<file path="config.mk">
export PLATFORM = asap7
export DESIGN_NAME = mem_stage
export DESIGN_NICKNAME = d
export VERILOG_FILES = /design/src/rtl/mem_stage.sv
export SDC_FILE = /design/constraint.sdc
export NUM_CORES = 1
export LEC_CHECK = 0
export BUFFER_PORTS_ARGS = -buffer_cell BUFx4_ASAP7_75t_R
export CAP_MARGIN = 20
export CORE_MARGIN = 1
export CORE_UTILIZATION = 48
export CORNER = WC
export CTS_BUF_LIST = BUFx16f_ASAP7_75t_R
export CTS_CLUSTER_DIAMETER = 30
export DETAILED_ROUTE_END_ITERATION = 16
export PLACE_DENSITY = 0.83
export SLEW_MARGIN = 40
export SYNTH_ARGS = -nofsm -noshare
export SYNTH_HDL_FRONTEND = slang
export SYNTH_SLANG_ARGS = --single-unit
</file>
<file path="constraint.sdc">
# times in ps, capacitances in fF
create_clock -name clk_i_MEM -period 640 [get_ports clk_i_MEM]
set_clock_uncertainty 5 [all_clocks]
set_input_delay 96 -clock clk_i_MEM [delete_from_list [all_inputs] [get_ports clk_i_MEM]]
set_output_delay 96 -clock clk_i_MEM [all_outputs]
set_load 1 [all_outputs]
</file>
<file path="src/rtl/mem_stage.sv">
// Memory-access stage: issues loads/stores over a req/gnt/rvalid data port,
// formats store lanes, extracts load data and registers the MEM_WB result.
//
// state  | meaning
// -------+---------------------------------------------------------------
// IDLE   | no load outstanding; may issue a request for the current op
// WAIT_R | load granted, waiting for rvalid; upstream held by stall
module mem_stage (
   input  logic        clk_i_MEM,
   input  logic        rst_i_MEM,
   input  logic        valid_i_MEM,
   input  logic [3:0]  memOp_i_MEM,
   input  logic [31:0] Wt_Data_i_MEM,
   input  logic [4:0]  Wt_Addr_i_MEM,
   input  logic        Wt_Enable_i_MEM,
   input  logic [31:0] Rd_Data2_i_MEM,
   output logic        dmem_req_o_MEM,
   output logic        dmem_we_o_MEM,
   output logic [31:0] dmem_addr_o_MEM,
   output logic [3:0]  dmem_be_o_MEM,
   output logic [31:0] dmem_wdata_o_MEM,
   input  logic        dmem_gnt_i_MEM,
   input  logic        dmem_rvalid_i_MEM,
   input  logic [31:0] dmem_rdata_i_MEM,
   output logic [31:0] Wt_Data_o_MEM,
   output logic [4:0]  Wt_Addr_o_MEM,
   output logic        Wt_Enable_o_MEM,
   output logic        valid_o_MEM,
   output logic        misalign_o_MEM,
   output logic        stall_o_MEM
);

   localparam logic [3:0] OP_LB  = 4'd1;
   localparam logic [3:0] OP_LH  = 4'd2;
   localparam logic [3:0] OP_LW  = 4'd3;
   localparam logic [3:0] OP_LBU = 4'd4;
   localparam logic [3:0] OP_LHU = 4'd5;
   localparam logic [3:0] OP_SB  = 4'd6;
   localparam logic [3:0] OP_SH  = 4'd7;
   localparam logic [3:0] OP_SW  = 4'd8;

   typedef enum logic {
      S_IDLE   = 1'b0,
      S_WAIT_R = 1'b1
   } state_t;

   state_t state, state_nxt;

   logic        is_load;
   logic        is_store;
   logic        size_b;
   logic        size_h;
   logic        size_w;
   logic        mem_active;
   logic        misaligned;
   logic        aligned_mem;
   logic [1:0]  lane;
   logic [7:0]  ld_byte;
   logic [15:0] ld_half;
   logic [31:0] load_data;
   logic [3:0]  be_c;
   logic [31:0] wdata_c;
   logic [31:0] wb_data_nxt;
   logic        wb_we_nxt;

   assign lane = Wt_Data_i_MEM[1:0];

   always_comb begin
      is_load  = 1'b0;
      is_store = 1'b0;
      size_b   = 1'b0;
      size_h   = 1'b0;
      size_w   = 1'b0;
      case (memOp_i_MEM)
         OP_LB, OP_LBU: begin is_load  = 1'b1; size_b = 1'b1; end
         OP_LH, OP_LHU: begin is_load  = 1'b1; size_h = 1'b1; end
         OP_LW:         begin is_load  = 1'b1; size_w = 1'b1; end
         OP_SB:         begin is_store = 1'b1; size_b = 1'b1; end
         OP_SH:         begin is_store = 1'b1; size_h = 1'b1; end
         OP_SW:         begin is_store = 1'b1; size_w = 1'b1; end
         default:       ;
      endcase
   end

   assign mem_active  = valid_i_MEM && (is_load || is_store);
   assign misaligned  = mem_active && ((size_h && lane[0]) || (size_w && (lane != 2'b00)));
   assign aligned_mem = mem_active && !misaligned;

   always_comb begin
      be_c    = 4'b0000;
      wdata_c = 32'h0;
      if (size_b) begin
         be_c    = 4'b0001 << lane;
         wdata_c = {4{Rd_Data2_i_MEM[7:0]}};
      end else if (size_h) begin
         be_c    = lane[1] ? 4'b1100 : 4'b0011;
         wdata_c = {2{Rd_Data2_i_MEM[15:0]}};
      end else if (size_w) begin
         be_c    = 4'b1111;
         wdata_c = Rd_Data2_i_MEM;
      end
   end

   always_comb begin
      case (lane)
         2'd0:    ld_byte = dmem_rdata_i_MEM[7:0];
         2'd1:    ld_byte = dmem_rdata_i_MEM[15:8];
         2'd2:    ld_byte = dmem_rdata_i_MEM[23:16];
         default: ld_byte = dmem_rdata_i_MEM[31:24];
      endcase
      ld_half = lane[1] ? dmem_rdata_i_MEM[31:16] : dmem_rdata_i_MEM[15:0];
   end

   always_comb begin
      case (memOp_i_MEM)
         OP_LB:   load_data = {{24{ld_byte[7]}}, ld_byte};
         OP_LBU:  load_data = {24'h0, ld_byte};
         OP_LH:   load_data = {{16{ld_half[15]}}, ld_half};
         OP_LHU:  load_data = {16'h0, ld_half};
         default: load_data = dmem_rdata_i_MEM;
      endcase
   end

   // Request and stall are masked during reset so a held EXE_MEM op cannot leak out.
   always_comb begin
      state_nxt      = state;
      dmem_req_o_MEM = 1'b0;
      stall_o_MEM    = 1'b0;
      if (!rst_i_MEM) begin
         case (state)
            S_IDLE: begin
               dmem_req_o_MEM = aligned_mem;
               stall_o_MEM    = aligned_mem && !(is_store && dmem_gnt_i_MEM);
               if (aligned_mem && is_load && dmem_gnt_i_MEM)
                  state_nxt = S_WAIT_R;
            end
            S_WAIT_R: begin
               stall_o_MEM = !dmem_rvalid_i_MEM;
               if (dmem_rvalid_i_MEM)
                  state_nxt = S_IDLE;
            end
            default: state_nxt = S_IDLE;
         endcase
      end
   end

   assign dmem_we_o_MEM    = dmem_req_o_MEM && is_store;
   assign dmem_addr_o_MEM  = {Wt_Data_i_MEM[31:2], 2'b00};
   assign dmem_be_o_MEM    = be_c;
   assign dmem_wdata_o_MEM = wdata_c;

   assign wb_data_nxt = (aligned_mem && is_load) ? load_data : Wt_Data_i_MEM;
   assign wb_we_nxt   = valid_i_MEM && Wt_Enable_i_MEM && !(mem_active && (is_store || misaligned));

   always_ff @(posedge clk_i_MEM) begin
      if (rst_i_MEM)
         state <= S_IDLE;
      else
         state <= state_nxt;
   end

   // A stalled cycle sends a bubble to WB; data/address keep their last values.
   always_ff @(posedge clk_i_MEM) begin
      if (rst_i_MEM) begin
         Wt_Data_o_MEM   <= 32'h0;
         Wt_Addr_o_MEM   <= 5'd0;
         Wt_Enable_o_MEM <= 1'b0;
         valid_o_MEM     <= 1'b0;
         misalign_o_MEM  <= 1'b0;
      end else if (stall_o_MEM) begin
         Wt_Enable_o_MEM <= 1'b0;
         valid_o_MEM     <= 1'b0;
         misalign_o_MEM  <= 1'b0;
      end else begin
         Wt_Data_o_MEM   <= wb_data_nxt;
         Wt_Addr_o_MEM   <= Wt_Addr_i_MEM;
         Wt_Enable_o_MEM <= wb_we_nxt;
         valid_o_MEM     <= valid_i_MEM;
         misalign_o_MEM  <= misaligned;
      end
   end

endmodule

</file>
# After elaboration in Yosys (flattened, before gate mapping)
# Cells that the tools add are included.
[classes]
eq_ne = 10
shifts = 1
muxes = 23
bitwise_logic = 1
n_reduce_logical = 28
[ops]
columns = ["operator", "count"]
rows = [
  ["$mux 32", 4],
  ["$pmux 32 s4", 1],
  ["$pmux 8 s3", 1],
  ["$eq 4x3->1 const B", 4],
  ["$mux 16", 1],
  ["$mux 4", 4],
  ["$logic_and 1x1->1", 13],
  ["$mux 1", 10],
  ["$reduce_or 3->1", 3],
  ["$eq 4x2->1 const B", 2],
  ["$reduce_or 5->1", 1],
  ["$eq 4x1->1 const B", 1],
  ["$eq 4x4->1 const B", 1],
  ["$logic_not 1->1", 4],
  ["$pmux 1 s2", 2],
  ["$reduce_or 2->1", 2],
  ["$shl 1x2->4 const A", 1],
  ["$logic_or 1x1->1", 3],
  ["$eq 2x1->1 const B", 1],
  ["$eq 2x2->1 const B", 1],
  ["$logic_not 2->1", 1],
  ["$reduce_bool 2->1", 1],
  ["$not 1->1", 1],
]
[word_totals]
regBits = 41
in_bits = 111
elab_cells = 69

# Logic depth before layout (Yosys ltp)
# Gate-level depths: netlist of run 1.
[logic_depth]
word_depth = 12
depth_mapped = 10
ltp_nobuf = 6

# Least setup slack after synthesis of run 1
# OpenSTA, ideal clock, no wires.
[synth_path]
kind = "input-to-output"
start = "input memOp_i_MEM[1]"
end = "output stall_o_MEM"
arrival_time_ps = 419.2
setup_slack_ps = 119.8
cell_stages = 7
cell_sequence = "BUFx6f -> OA31x2 -> AO211x2 -> OR5x1 -> OAI22x1 -> AND2x4 -> BUFx4f"
[synth_between]
elab_chain_len = 11
elab_cells_between_ends = 29
classes_between = "eq/ne (8); mux (6); reduce/logical (15)"
[synth_lines]
columns = ["element", "line", "rtl"]
rows = [
  ["from (decl)", "12", "input logic [3:0] memOp_i_MEM,"],
  ["$eq 4x3->1 (tied with other cells)", "74", "case (memOp_i_MEM)"],
  ["$reduce_or 5->1 (no line) (tied with other cells)", "--", ""],
  ["$mux 1", "74", ""],
  ["$logic_or 1x1->1 or $logic_and 1x1->1 (tied branches)", "85, 86", ""],
  ["$logic_and 1x1->1 or $logic_or 1x1->1 (tied branches)", "85, 86", ""],
  ["$logic_and 1x1->1", "86", "assign misaligned = mem_active && ((size_h && lane[0]) || (size_w && (lane != 2'b00)));"],
  ["$logic_not 1->1", "87", "assign aligned_mem = mem_active && !misaligned;"],
  ["$logic_and 1x1->1", "87", ""],
  ["$logic_and 1x1->1 *", "133", "stall_o_MEM = aligned_mem && !(is_store && dmem_gnt_i_MEM);"],
  ["$pmux 1 s2 *", "130", "case (state)"],
  ["$mux 1 *", "129", "if (!rst_i_MEM) begin"],
  ["to (decl)", "30", "output logic stall_o_MEM"],
]
# Mark *: on every way between the ends. The rest lies on a longest branch, timed or not.

# Worst setup path in the final report of run 1
[layout_path]
start = "input memOp_i_MEM[3]"
end = "output stall_o_MEM"
# The elaborated chain is that of the path after synthesis.

==> metrics.yaml, run 1 <==
timing:
  fin_crit_sh_pct: 91.8
  rsz0062_at_grt: "no"
  hold_violations: 0
  slew_headroom_pct: 45.8
  finalSetupTns_ps: 0
  max_freq_mhz: 1700
  slew_viol_final: 0
  fin_crit_ps: 587
  setup_violations: 0
  worst_pin_slew_ps: 173
power:
  swShare_pct: 26.9
  clockPowerShare_pct: 30.8
  combPwrFrac_pct: 38.4
  peakVddDrop_uv: 2350
  power_density_nw_per_um2: 3050
  internal_power_uw: 162
  p_sw_uw: 60.1
  p_seq_share_pct: 30.9
  leakage_uw: 0.993
critical_path:
  cp_num_buf_inv: 2
  cp.arrival_ps: 486
  crit_chain: "BUFx4 > OA31x2 > AO211x2 > OR5x1 > OAI22x1 > AND2x4 > BUFx4"
  cp_top_family: "simple AND/OR/NAND/NOR gates"
  cp-end-kind: "primary output"
  worst_path_most_repeated_cell: "BUFx4"
  cp_max_fo: 17
  cp.required_ps: 539
  critPathLaunchType: "input pin"
  worstSetupPathType: "in -> out"
  slowest_delay_ps: 90
  slowest_stage: "OR5x1"
die:
  core_um2: 108
  row_count: 38
  io_pins: 222
  dieArea_um2: 159
  initial_core_util_pct: 49.9
  die_x_um: 12.6
  die_h_um: 12.6
yosys:
  synth_compound_area_share_pct: 34.7
  yosys.area.top_type: "DFFHQNx1"
  synthAdderAreaFrac_pct: 0
  synth_xor_area_share_pct: 0.297
  synth-simple-area-share_pct: 23.4
  yosysSeqAreaShare_pct: 22.2
  synth_top_area_share_pct: 22.2
  synth_cells: 501
  ys_top_cells_by_area: "DFFHQNx1, AO21x1, BUFx2"
  ys_warn_count: 1
  syn_avg_cell_area_um2: 0.108
  syn_area_um2: 54.0
  synth_cell_types: 36
  synth-seq-cells: 41
  synth_comb_area_leader: "compound AO/OA/AOI/OAI gates"
grt:
  track_usage_pct: 11.7
  busiest_layer: "M2"
  grt_pass1_wl_um: 2450
  grt_overflow: 0
  grt_pass1_vias: 4959
  grt_use_m2_pct: 24.1
  gr-usage-m4_pct: 4.24
  grt_use_m3_pct: 23.0
  grt_max_degree: 35
clock_network:
  clk_latency_ps: 55
  cts_root_buf: "BUFx16f"
  cts_resized: 0
  clock-sinks: 41
  hold_buffers: 0
  cts_tree: "built"
  postCtsSetupBuffers: 0
  numCtsBuffers: 5
  htreeDepth: 2
  clk_pin_slew_worst_paths_ps: 16
  cts_max_path_buffers: 2
drt:
  wirelength_m2_um: 513
  viasPerCell: 7.38
  drt_iter0_markers: 155
  dr_wl_m3_um: 737
  wl_per_cell_um: 2.23
  totalWireLength_um: 1580
  drt_first_pass_iters: 4
  antenna_left: 0
  dr_wl_m4_um: 195
  drc: 0
  num_vias: 5241
cells_and_area:
  fillers: 584
  area_delta_synth_final_pct: 35.6
  n_antenna_cell: 0
  fin_nets: 744
  drive_above_1_share_pct: 53.6
  final_util_pct: 67.7
place:
  hpwlAfterDp_um: 1280
  io_buffer_count: 219
  gp_congestion: 0.587
status:
  outcome: "completed"
worst_hold_path:
  hold_class: "in -> reg"
run:
  drv_cap: 0
## cell type report
class | count | area (µm²) | area share [%]
clock buffers | 5 | 1.60 | 2.19
inverters | 50 | 2.19 | 2.99
clock inverters | 3 | 0.219 | 0.299
well taps | 76 | 2.22 | 3.03
tie cells | 2 | 0.0875 | 0.120
multi-input cells | 303 | 31.5 | 43.1
flip-flops and latches | 41 | 12.0 | 16.3
repair buffers | 230 | 23.4 | 31.9
## synth_stat cells (all sizes together)
cell    instances
AO21           68
OA222           1
BUF           106
AND5            2
AND4            5
AND3            8
TIELO           1
OA31            1
DFFHQN         41
OR3            31
OR4             2
AOI221          1
OA21            4
OAI21           1
OR2            10
NOR2            9
AOI211          2
OR5             2
AO222          10
INV            50
NAND2           9
OA211          11
AO211           2
AO22           29
XOR2            1
AOI21           2
AND2           60
AO32           31
OAI22           1
## power by group through the flow
| stage | sequential (µW) | clock (µW) | combinational, µW |
|---|---|---|---|
| after floorplan | 70.0 | 0 | 53.1 |
| after global placement | 70.1 | 0 | 84.4 |
| after detailed placement | 70.2 | 0 | 85.3 |
| after CTS | 68.8 | 69.0 | 85.5 |
| after global routing | 69.0 | 70.8 | 89.2 |
| final | 68.8 | 68.6 | 85.5 |
## logic make-up (layout without fill, tap and decap cells)
logic type,after synthesis,count (layout)
other,1,2
XOR/XNOR,1,1
AND/OR/NAND/NOR,138,138
buffers and inverters,156,288
AO/OA/AOI/OAI,164,164
flip-flops,41,41
## per-stage QoR
stage,cell area [µm²],std cells,hold slack [ps],setup WS [ps],power [µW]
global placement,71.0,700,84.5,62.2,155
finish,73.1,710,70.3,52.7,223
global route,73.1,710,73.0,42.6,229
detailed placement,71.0,700,86.2,57.2,155
floorplan,54.0,502,79.8,120,123
CTS,72.9,708,70.3,56.7,223
## cells in the final DEF, fill, tap and decap left out, types with 4 or more instances in the layout
cell type,instances
OR2x2,10
AND2x2,59
OA21x2,4
DFFHQNx1,41
NOR2x1,8
AO222x2,10
OA211x2,11
BUFx4,219
AO22x1,29
BUFx2,5
AO32x1,31
OR3x1,31
INVx1,51
AND4x1,5
NAND2x1,8
BUFx16f,5
AND3x1,8
BUFx3,4
AO21x1,68
## sequential cells by signal (all words and copies together) (netlist names)
signal,cells
Wt_Addr_o_MEM,5
valid_o_MEM,1
Wt_Enable_o_MEM,1
misalign_o_MEM,1
state,1
Wt_Data_o_MEM,32
## path summary, 6_finish.rpt
kind / from / end / slack [ps] / cells past startpoint
max: memOp_i_MEM[3] / stall_o_MEM / 53 / 7
min: rst_i_MEM / Wt_Data_o_MEM[0]$_SDFFE_PP0N_ / 70 / 2
max reg2reg: state$_SDFF_PP0_ / Wt_Data_o_MEM[7]$_SDFFE_PP0N_ / 193 / 6
min reg2reg: Wt_Data_o_MEM[0]$_SDFFE_PP0N_ / Wt_Data_o_MEM[0]$_SDFFE_PP0N_ / 87 / 1
## layer usage
metal,part of all wire [%],vias up
M1,-,1979
M2,32,2607
M3,47,495
M4,12,160
M5,8.5,0
M6,0,0
M7,0,-
(Power assumes the default switching activity.)
==> inputs of run 2 (changes only) <==
- CORE_UTILIZATION: 48 -> 49
- CTS_BUF_LIST: BUFx16f_ASAP7_75t_R -> BUFx4_ASAP7_75t_R BUFx8_ASAP7_75t_R
- MAX_ROUTING_LAYER: default -> M5
- PLACE_DENSITY: 0.83 -> 0.85
- SLEW_MARGIN: 40 -> 15
==> metrics.yaml, run 2 (synthesized netlist as in run 1, its figures left out) <==
timing:
  timing.final.ws_setup_ps: 53.0  # +0.254 ps
  max_freq_mhz: 1700  # about the same
  hold_violations: 0  # unchanged
  rsz0062_at_grt: "no"
  slew_headroom_pct: 40.9  # -4.9 points
  finalSetupTns_ps: 0  # unchanged
  fin_crit_sh_pct: 91.7  # about the same
  worst_pin_slew_ps: 189  # +15.7 ps
  slew_viol_final: 0  # unchanged
  fin_crit_ps: 587  # -0.254 ps
  setup_violations: 0  # unchanged
die:
  dieArea_um2: 156  # -1.7%
  row_count: 38  # unchanged
  io_pins: 222  # unchanged
  die_x_um: 12.5  # -0.86%
  initial_core_util_pct: 50.5  # +0.52 points
  core_um2: 107  # -1.0%
  die_h_um: 12.5  # -0.86%
critical_path:
  worst_path_most_repeated_cell: "BUFx4"
  worstSetupPathType: "in -> out"
  cp_top_family: "simple AND/OR/NAND/NOR gates"
  ff2ff_setup_slack_ps: 186  # -7 ps
  critPathLaunchType: "input pin"
  crit_chain: "BUFx4 > OA31x2 > AO211x2 > OR5x1 > OAI22x1 > AND2x4 > BUFx4"
  cp_max_fo: 15  # -2
  cp-end-kind: "primary output"
  cp.arrival_ps: 486  # about the same
  cp_num_buf_inv: 2  # unchanged
  cp.required_ps: 539  # about the same
  slowest_stage: "OR5x1"
  slowest_delay_ps: 91  # about the same
clock_network:
  clk_pin_slew_worst_paths_ps: 37  # +21 ps
  cts_resized: 0  # unchanged
  clk_latency_ps: 81  # +26 ps
  htreeDepth: 2  # unchanged
  postCtsSetupBuffers: 0  # unchanged
  clock-sinks: 41  # unchanged
  cts_root_buf: "BUFx4"
  cts_tree: "built"
  numCtsBuffers: 5  # unchanged
  cts_max_path_buffers: 2  # unchanged
  hold_buffers: 0  # unchanged
cells_and_area:
  top_regs: "Wt_Data_o_MEM (32), Wt_Addr_o_MEM (5)"
  area_delta_synth_final_pct: 33.2
  largest_reg_flops: 32  # unchanged
  layout.cells.non_filler: 708  # -0.28%
  fillers: 591  # +1.2%
  n_antenna_cell: 0  # unchanged
  multi_input_area_um2: 31.5  # unchanged
  layout_common_cells: "BUFx4, AO21x1, AND2x2, INVx1, DFFHQNx1"
  ff_latch_area_um2: 12.0  # unchanged
  drive_above_1_share_pct: 53.6  # about the same
  fin_nets: 743  # -0.13%
  final_common_cell: "BUFx4"
  final_util_pct: 67.2  # -0.50 points
  max_flop_register: "Wt_Data_o_MEM"
grt:
  grt_max_degree: 35  # unchanged
  grt_pass1_wl_um: 2340  # -4.3%
  grt_pass1_vias: 5051  # +1.9%
  track_usage_pct: 15.2  # +3.5 points
  grt_overflow: 0  # unchanged
drt:
  num_vias: 5245  # +0.076%
  totalWireLength_um: 1580  # about the same
  wirelength_m2_um: 532  # +3.7%
  dr_wl_m4_um: 168  # -14%
  drt_first_pass_iters: 4  # unchanged
  wl_per_cell_um: 2.23  # +0.22%
  viasPerCell: 7.41  # +0.36%
  drc: 0  # unchanged
  antenna_left: 0  # unchanged
  dr_wl_m3_um: 726  # -1.5%
  drt_iter0_markers: 145  # -6.5%
power:
  leakage_uw: 0.961  # -3.2%
  power_density_nw_per_um2: 2630  # -14%
  peakVddDrop_uv: 1150  # -51%
place:
  placement.setup.worst_slack_ps: 57.4  # +0.249 ps
  hpwlAfterDp_um: 1280  # -0.20%
  io_buffer_count: 219  # unchanged
  placed_cells: 701  # +0.14%
  gp_congestion: 0.659  # +12%
status:
  outcome: "completed"
run:
  drv_cap: 0  # unchanged
worst_hold_path:
  hold_class: "in -> reg"
-- run 2: worst reg2reg max path: cells and delay by family, from the launching register on --
family / cells / stage delay, ps
AND/OR/NAND/NOR: 2 / 137
flip-flops: 1 / 108
buffers and inverters: 2 / 81
AO/OA/AOI/OAI: 2 / 103
-- run 2: layout make-up --
type	count	area share (%)
Tap cell	76	3.08
Clock buffer	6	0.954
Tie cell	2	0.122
Multi-Input combinational cell	303	43.9
Sequential cell	41	16.6
Clock inverter	1	0.122
Inverter	50	3.04
Timing Repair Buffer	229	32.2
-- run 2: path summary, 6_finish.rpt --
kind	start	endpoint	cells after the start
worst min register to register	Wt_Data_o_MEM[0]$_SDFFE_PP0N_	Wt_Data_o_MEM[0]$_SDFFE_PP0N_	1
worst max register to register	state$_SDFF_PP0_	Wt_Data_o_MEM[9]$_SDFFE_PP0N_	6
worst max-delay path	memOp_i_MEM[3]	stall_o_MEM	7
worst min-delay path	rst_i_MEM	Wt_Data_o_MEM[0]$_SDFFE_PP0N_	2
-- run 2: power breakdown --
| part | internal, µW | switching (µW) | leakage, µW |
|---|---|---|---|
| logic | 51.1 | 33.5 | 0.832 |
| clock network | 15.8 | 19.9 | 0.0130 |
| registers | 66.0 | 1.76 | 0.116 |
-- run 2: per-layer routing --
layer	GRT usage (%)	part of all wire (%)
M2	24.4	34
M3	22.7	46
M4	3.95	11
M5	6.04	9.6
M6	-	0
M7	-	0
-- run 2: stage by stage --
| stage | power [µW] | hold WS [ps] | instance area [µm²] |
|---|---|---|---|
| 5_1_grt | 194 | 33.9 | 71.9 |
| 3_3_place_gp | 155 | 84.8 | 71.1 |
| 3_5_place_dp | 155 | 84.4 | 71.1 |
| 2_1_floorplan | 123 | 79.8 | 54.0 |
| 6_report | 189 | 36.9 | 71.9 |
| 4_1_cts | 189 | 37.3 | 71.9 |
==> inputs of run 3 (changes only) <==
- ABC_AREA: default -> 1
- CORE_UTILIZATION: 49 -> 50
- PLACE_DENSITY: 0.85 -> 0.83
==> metrics.yaml, run 3 <==
clock_network:
  cts_root_buf: "BUFx4"
  cts_max_path_buffers: 2  # unchanged
  hold_buffers: 0  # unchanged
  htreeDepth: 2  # unchanged
  cts_tree: "built"
  clock-sinks: 41  # unchanged
  clk_latency_ps: 84  # +3 ps
  numCtsBuffers: 5  # unchanged
  postCtsSetupBuffers: 0  # unchanged
  cts_resized: 0  # unchanged
  clk_pin_slew_worst_paths_ps: 38  # about the same
drt:
  totalWireLength_um: 1710  # +8.0%
  num_vias: 5636  # +7.5%
  antenna_left: 0  # unchanged
  wirelength_m2_um: 603  # +13%
  wl_per_cell_um: 2.02  # -9.5%
  dr_wl_m3_um: 776  # +6.9%
  drt_iter0_markers: 80  # -45%
  viasPerCell: 6.67  # -10%
  drc: 0  # unchanged
  drt_first_pass_iters: 3  # -1
  dr_wl_m4_um: 239  # +42%
place:
  placement.setup.worst_slack_ps: 42.0  # -15.4 ps
  gp_congestion: 0.695  # +5.5%
  io_buffer_count: 219  # unchanged
  hpwlAfterDp_um: 1460  # +14%
  placed_cells: 837  # +19%
yosys:
  syn_area_um2: 63.9  # +18%
  synth_top_area_share_pct: 18.7  # -3.4 points
  synth.most_common_cell: "NAND2x1"
  async_flop_share_pct: 0  # unchanged
  syn_avg_cell_area_um2: 0.109  # +1.2%
  synth-seq-cells: 41  # unchanged
  ys.flop_type: "DFFHQNx1"
  ys_top_cells_by_area: "DFFHQNx1, OAI21x1, NAND2x1"
  yosysSeqAreaShare_pct: 18.7  # -3.4 points
  yosys.area.top_type: "DFFHQNx1"
  synth_cell_types: 32  # -11%
  synthTopCellsByCount: "NAND2x1, OAI21x1, INVx1, NOR2x1, BUFx2"
  synth_cells: 586  # +17%
  ys_warn_count: 1  # unchanged
timing:
  timing.final.ws_setup_ps: 73.4  # +20.4 ps
  slew_viol_final: 0  # unchanged
  max_freq_mhz: 1760  # +3.6%
  fin_crit_sh_pct: 88.5  # -3.2 points
  slew_headroom_pct: 31.6  # -9.3 points
  worst_pin_slew_ps: 219  # +29.7 ps
  fin_crit_ps: 567  # -20.4 ps
  rsz0062_at_grt: "no"
  setup_violations: 0  # unchanged
  hold_violations: 0  # unchanged
  finalSetupTns_ps: 0  # unchanged
grt:
  grt_pass1_vias: 5606  # +11%
  grt_max_degree: 33  # -5.7%
  track_usage_pct: 15.4  # +0.25 points
  grt_overflow: 0  # unchanged
  grt_pass1_wl_um: 2730  # +16%
critical_path:
  worstSetupPathType: "in -> out"
  cp_max_fo: 7  # -8
  r2r-end: "Wt_Data_o_MEM[3]$_SDFFE_PP0N_"
  cp.arrival_ps: 466  # -20 ps
  crit_start: "memOp_i_MEM[2]"
  r2r_cells: 6  # unchanged
  r2r_start: "state$_SDFF_PP0_"
  ff2ff_setup_slack_ps: 232  # +46 ps
  worstSetupEndpoint: "stall_o_MEM"
  cp.required_ps: 539  # about the same
  critPathLaunchType: "input pin"
  cp-end-kind: "primary output"
die:
  initial_core_util_pct: 51.4  # +0.91 points
  core_um2: 124  # +16%
  die_x_um: 13.3  # +6.5%
  row_count: 41  # +7.9%
  die_h_um: 13.3  # +6.5%
  io_pins: 222  # unchanged
  dieArea_um2: 177  # +13%
cells_and_area:
  largest_reg_flops: 32  # unchanged
  max_flop_register: "Wt_Data_o_MEM"
  layout_common_cells: "BUFx4, NAND2x1, OAI21x1, INVx1, NOR2x1"
  layout.cells.non_filler: 845  # +19%
  drive_above_1_share_pct: 39.1  # -15 points
  fin_nets: 873  # +17%
  top_regs: "Wt_Data_o_MEM (32), Wt_Addr_o_MEM (5)"
  final_util_pct: 68.7  # +1.4 points
  final_common_cell: "BUFx4"
  area_delta_synth_final_pct: 33.6
  n_antenna_cell: 0  # unchanged
power:
  leakage_uw: 1.06  # +10%
  peakVddDrop_uv: 1840  # +60%
  power_density_nw_per_um2: 2390  # -9.2%
status:
  outcome: "completed"
run:
  drv_cap: 0  # unchanged
worst_hold_path:
  hold_class: "in -> reg"
[run 3: cell count changes in the layout (fill, tap and decap cells not counted), sizes merged, moves of 29 or more]
cell,before,now
NAND2,9,112
OAI21,1,91
NOR2,9,64
AO21,68,19
AO32,31,2
OR3,31,2
[run 3: kinds of logic (layout without fill, tap and decap cells)]
logic type / after synthesis / after routing / share of synthesized area, %
AOI/OAI and AO/OA: 182 / 182 / 35.5
xor gates and xnor gates: 2 / 2 / 0.502
buffers and inverters: 135 / 311 / 13.1
other: 1 / 2 / 0.0685
and+or+nand+nor: 225 / 225 / 32.1
DFF: 41 / 41 / 18.7
[run 3: area by class of cell]
| cell class | instances | area, µm² |
|---|---|---|
| flip-flops and latches | 41 | 12.0 |
| clock buffers | 5 | 0.510 |
| fillers | 653 | 39.0 |
| tie cells | 2 | 0.0875 |
| multi-input cells | 409 | 43.5 |
| clock inverters | 3 | 0.204 |
| inverters | 68 | 3.05 |
| well taps | 82 | 2.39 |
| repair buffers | 235 | 23.7 |
[run 3: worst min path at each step]
| stage | startpoint | to | slack (ps) | depth (start not counted) |
|---|---|---|---|---|
| 3_3_place_gp | Wt_Addr_o_MEM[0]$_SDFFE_PP0N_ | Wt_Addr_o_MEM[0]$_SDFFE_PP0N_ | 92 | 3 |
| 5_1_grt | Wt_Addr_i_MEM[4] | Wt_Addr_o_MEM[4]$_SDFFE_PP0N_ | 46 | 3 |
| 3_5_place_dp | Wt_Data_o_MEM[16]$_SDFFE_PP0N_ | Wt_Data_o_MEM[16]$_SDFFE_PP0N_ | 92 | 3 |
| 4_1_cts | Wt_Addr_i_MEM[4] | Wt_Addr_o_MEM[4]$_SDFFE_PP0N_ | 48 | 3 |
| 6_report | Wt_Addr_i_MEM[4] | Wt_Addr_o_MEM[4]$_SDFFE_PP0N_ | 50 | 3 |
| 2_1_floorplan | Wt_Data_o_MEM[10]$_SDFFE_PP0N_ | Wt_Data_o_MEM[10]$_SDFFE_PP0N_ | 95 | 3 |
[run 3: per-layer routing]
| layer | share of wire (%) | track usage [%] | up-vias |
|---|---|---|---|
| M3 | 45 | 22.6 | 414 |
| M2 | 35 | 25.5 | 2897 |
| M1 | - | - | 2229 |
| M5 | 5.0 | 3.90 | 0 |
| M4 | 14 | 6.13 | 96 |
| M7 | 0 | - | - |
| M6 | 0 | - | 0 |
[run 3: worst max-delay path, cell delays in order]
cell and delay (ps):
BUFx4 44, NOR2x2 38, INVx2 28, NOR2x2 37, OAI21x1 23, NAND2x1 37, NOR2x1 43, NAND3x1 30
AOI21x1 34, BUFx4 52
[run 3: per-stage QoR]
stage | total power (µW) | hold WS, ps | instance area (µm²)
finish | 204 | 49.6 | 85.4
global route | 212 | 46.3 | 85.4
CTS | 205 | 48.1 | 85.4
detailed placement | 173 | 92.1 | 84.7
global placement | 172 | 92.1 | 84.7
floorplan | 132 | 94.8 | 63.9
[run 3: report_power, final]
| part | total (µW) | internal [µW] | switching (µW) |
|---|---|---|---|
| logic | 104 | 51.6 | 51.1 |
| clock network | 33.0 | 12.4 | 20.6 |
| registers | 67.3 | 65.8 | 1.36 |
| total | 204 | 130 | 73.0 |
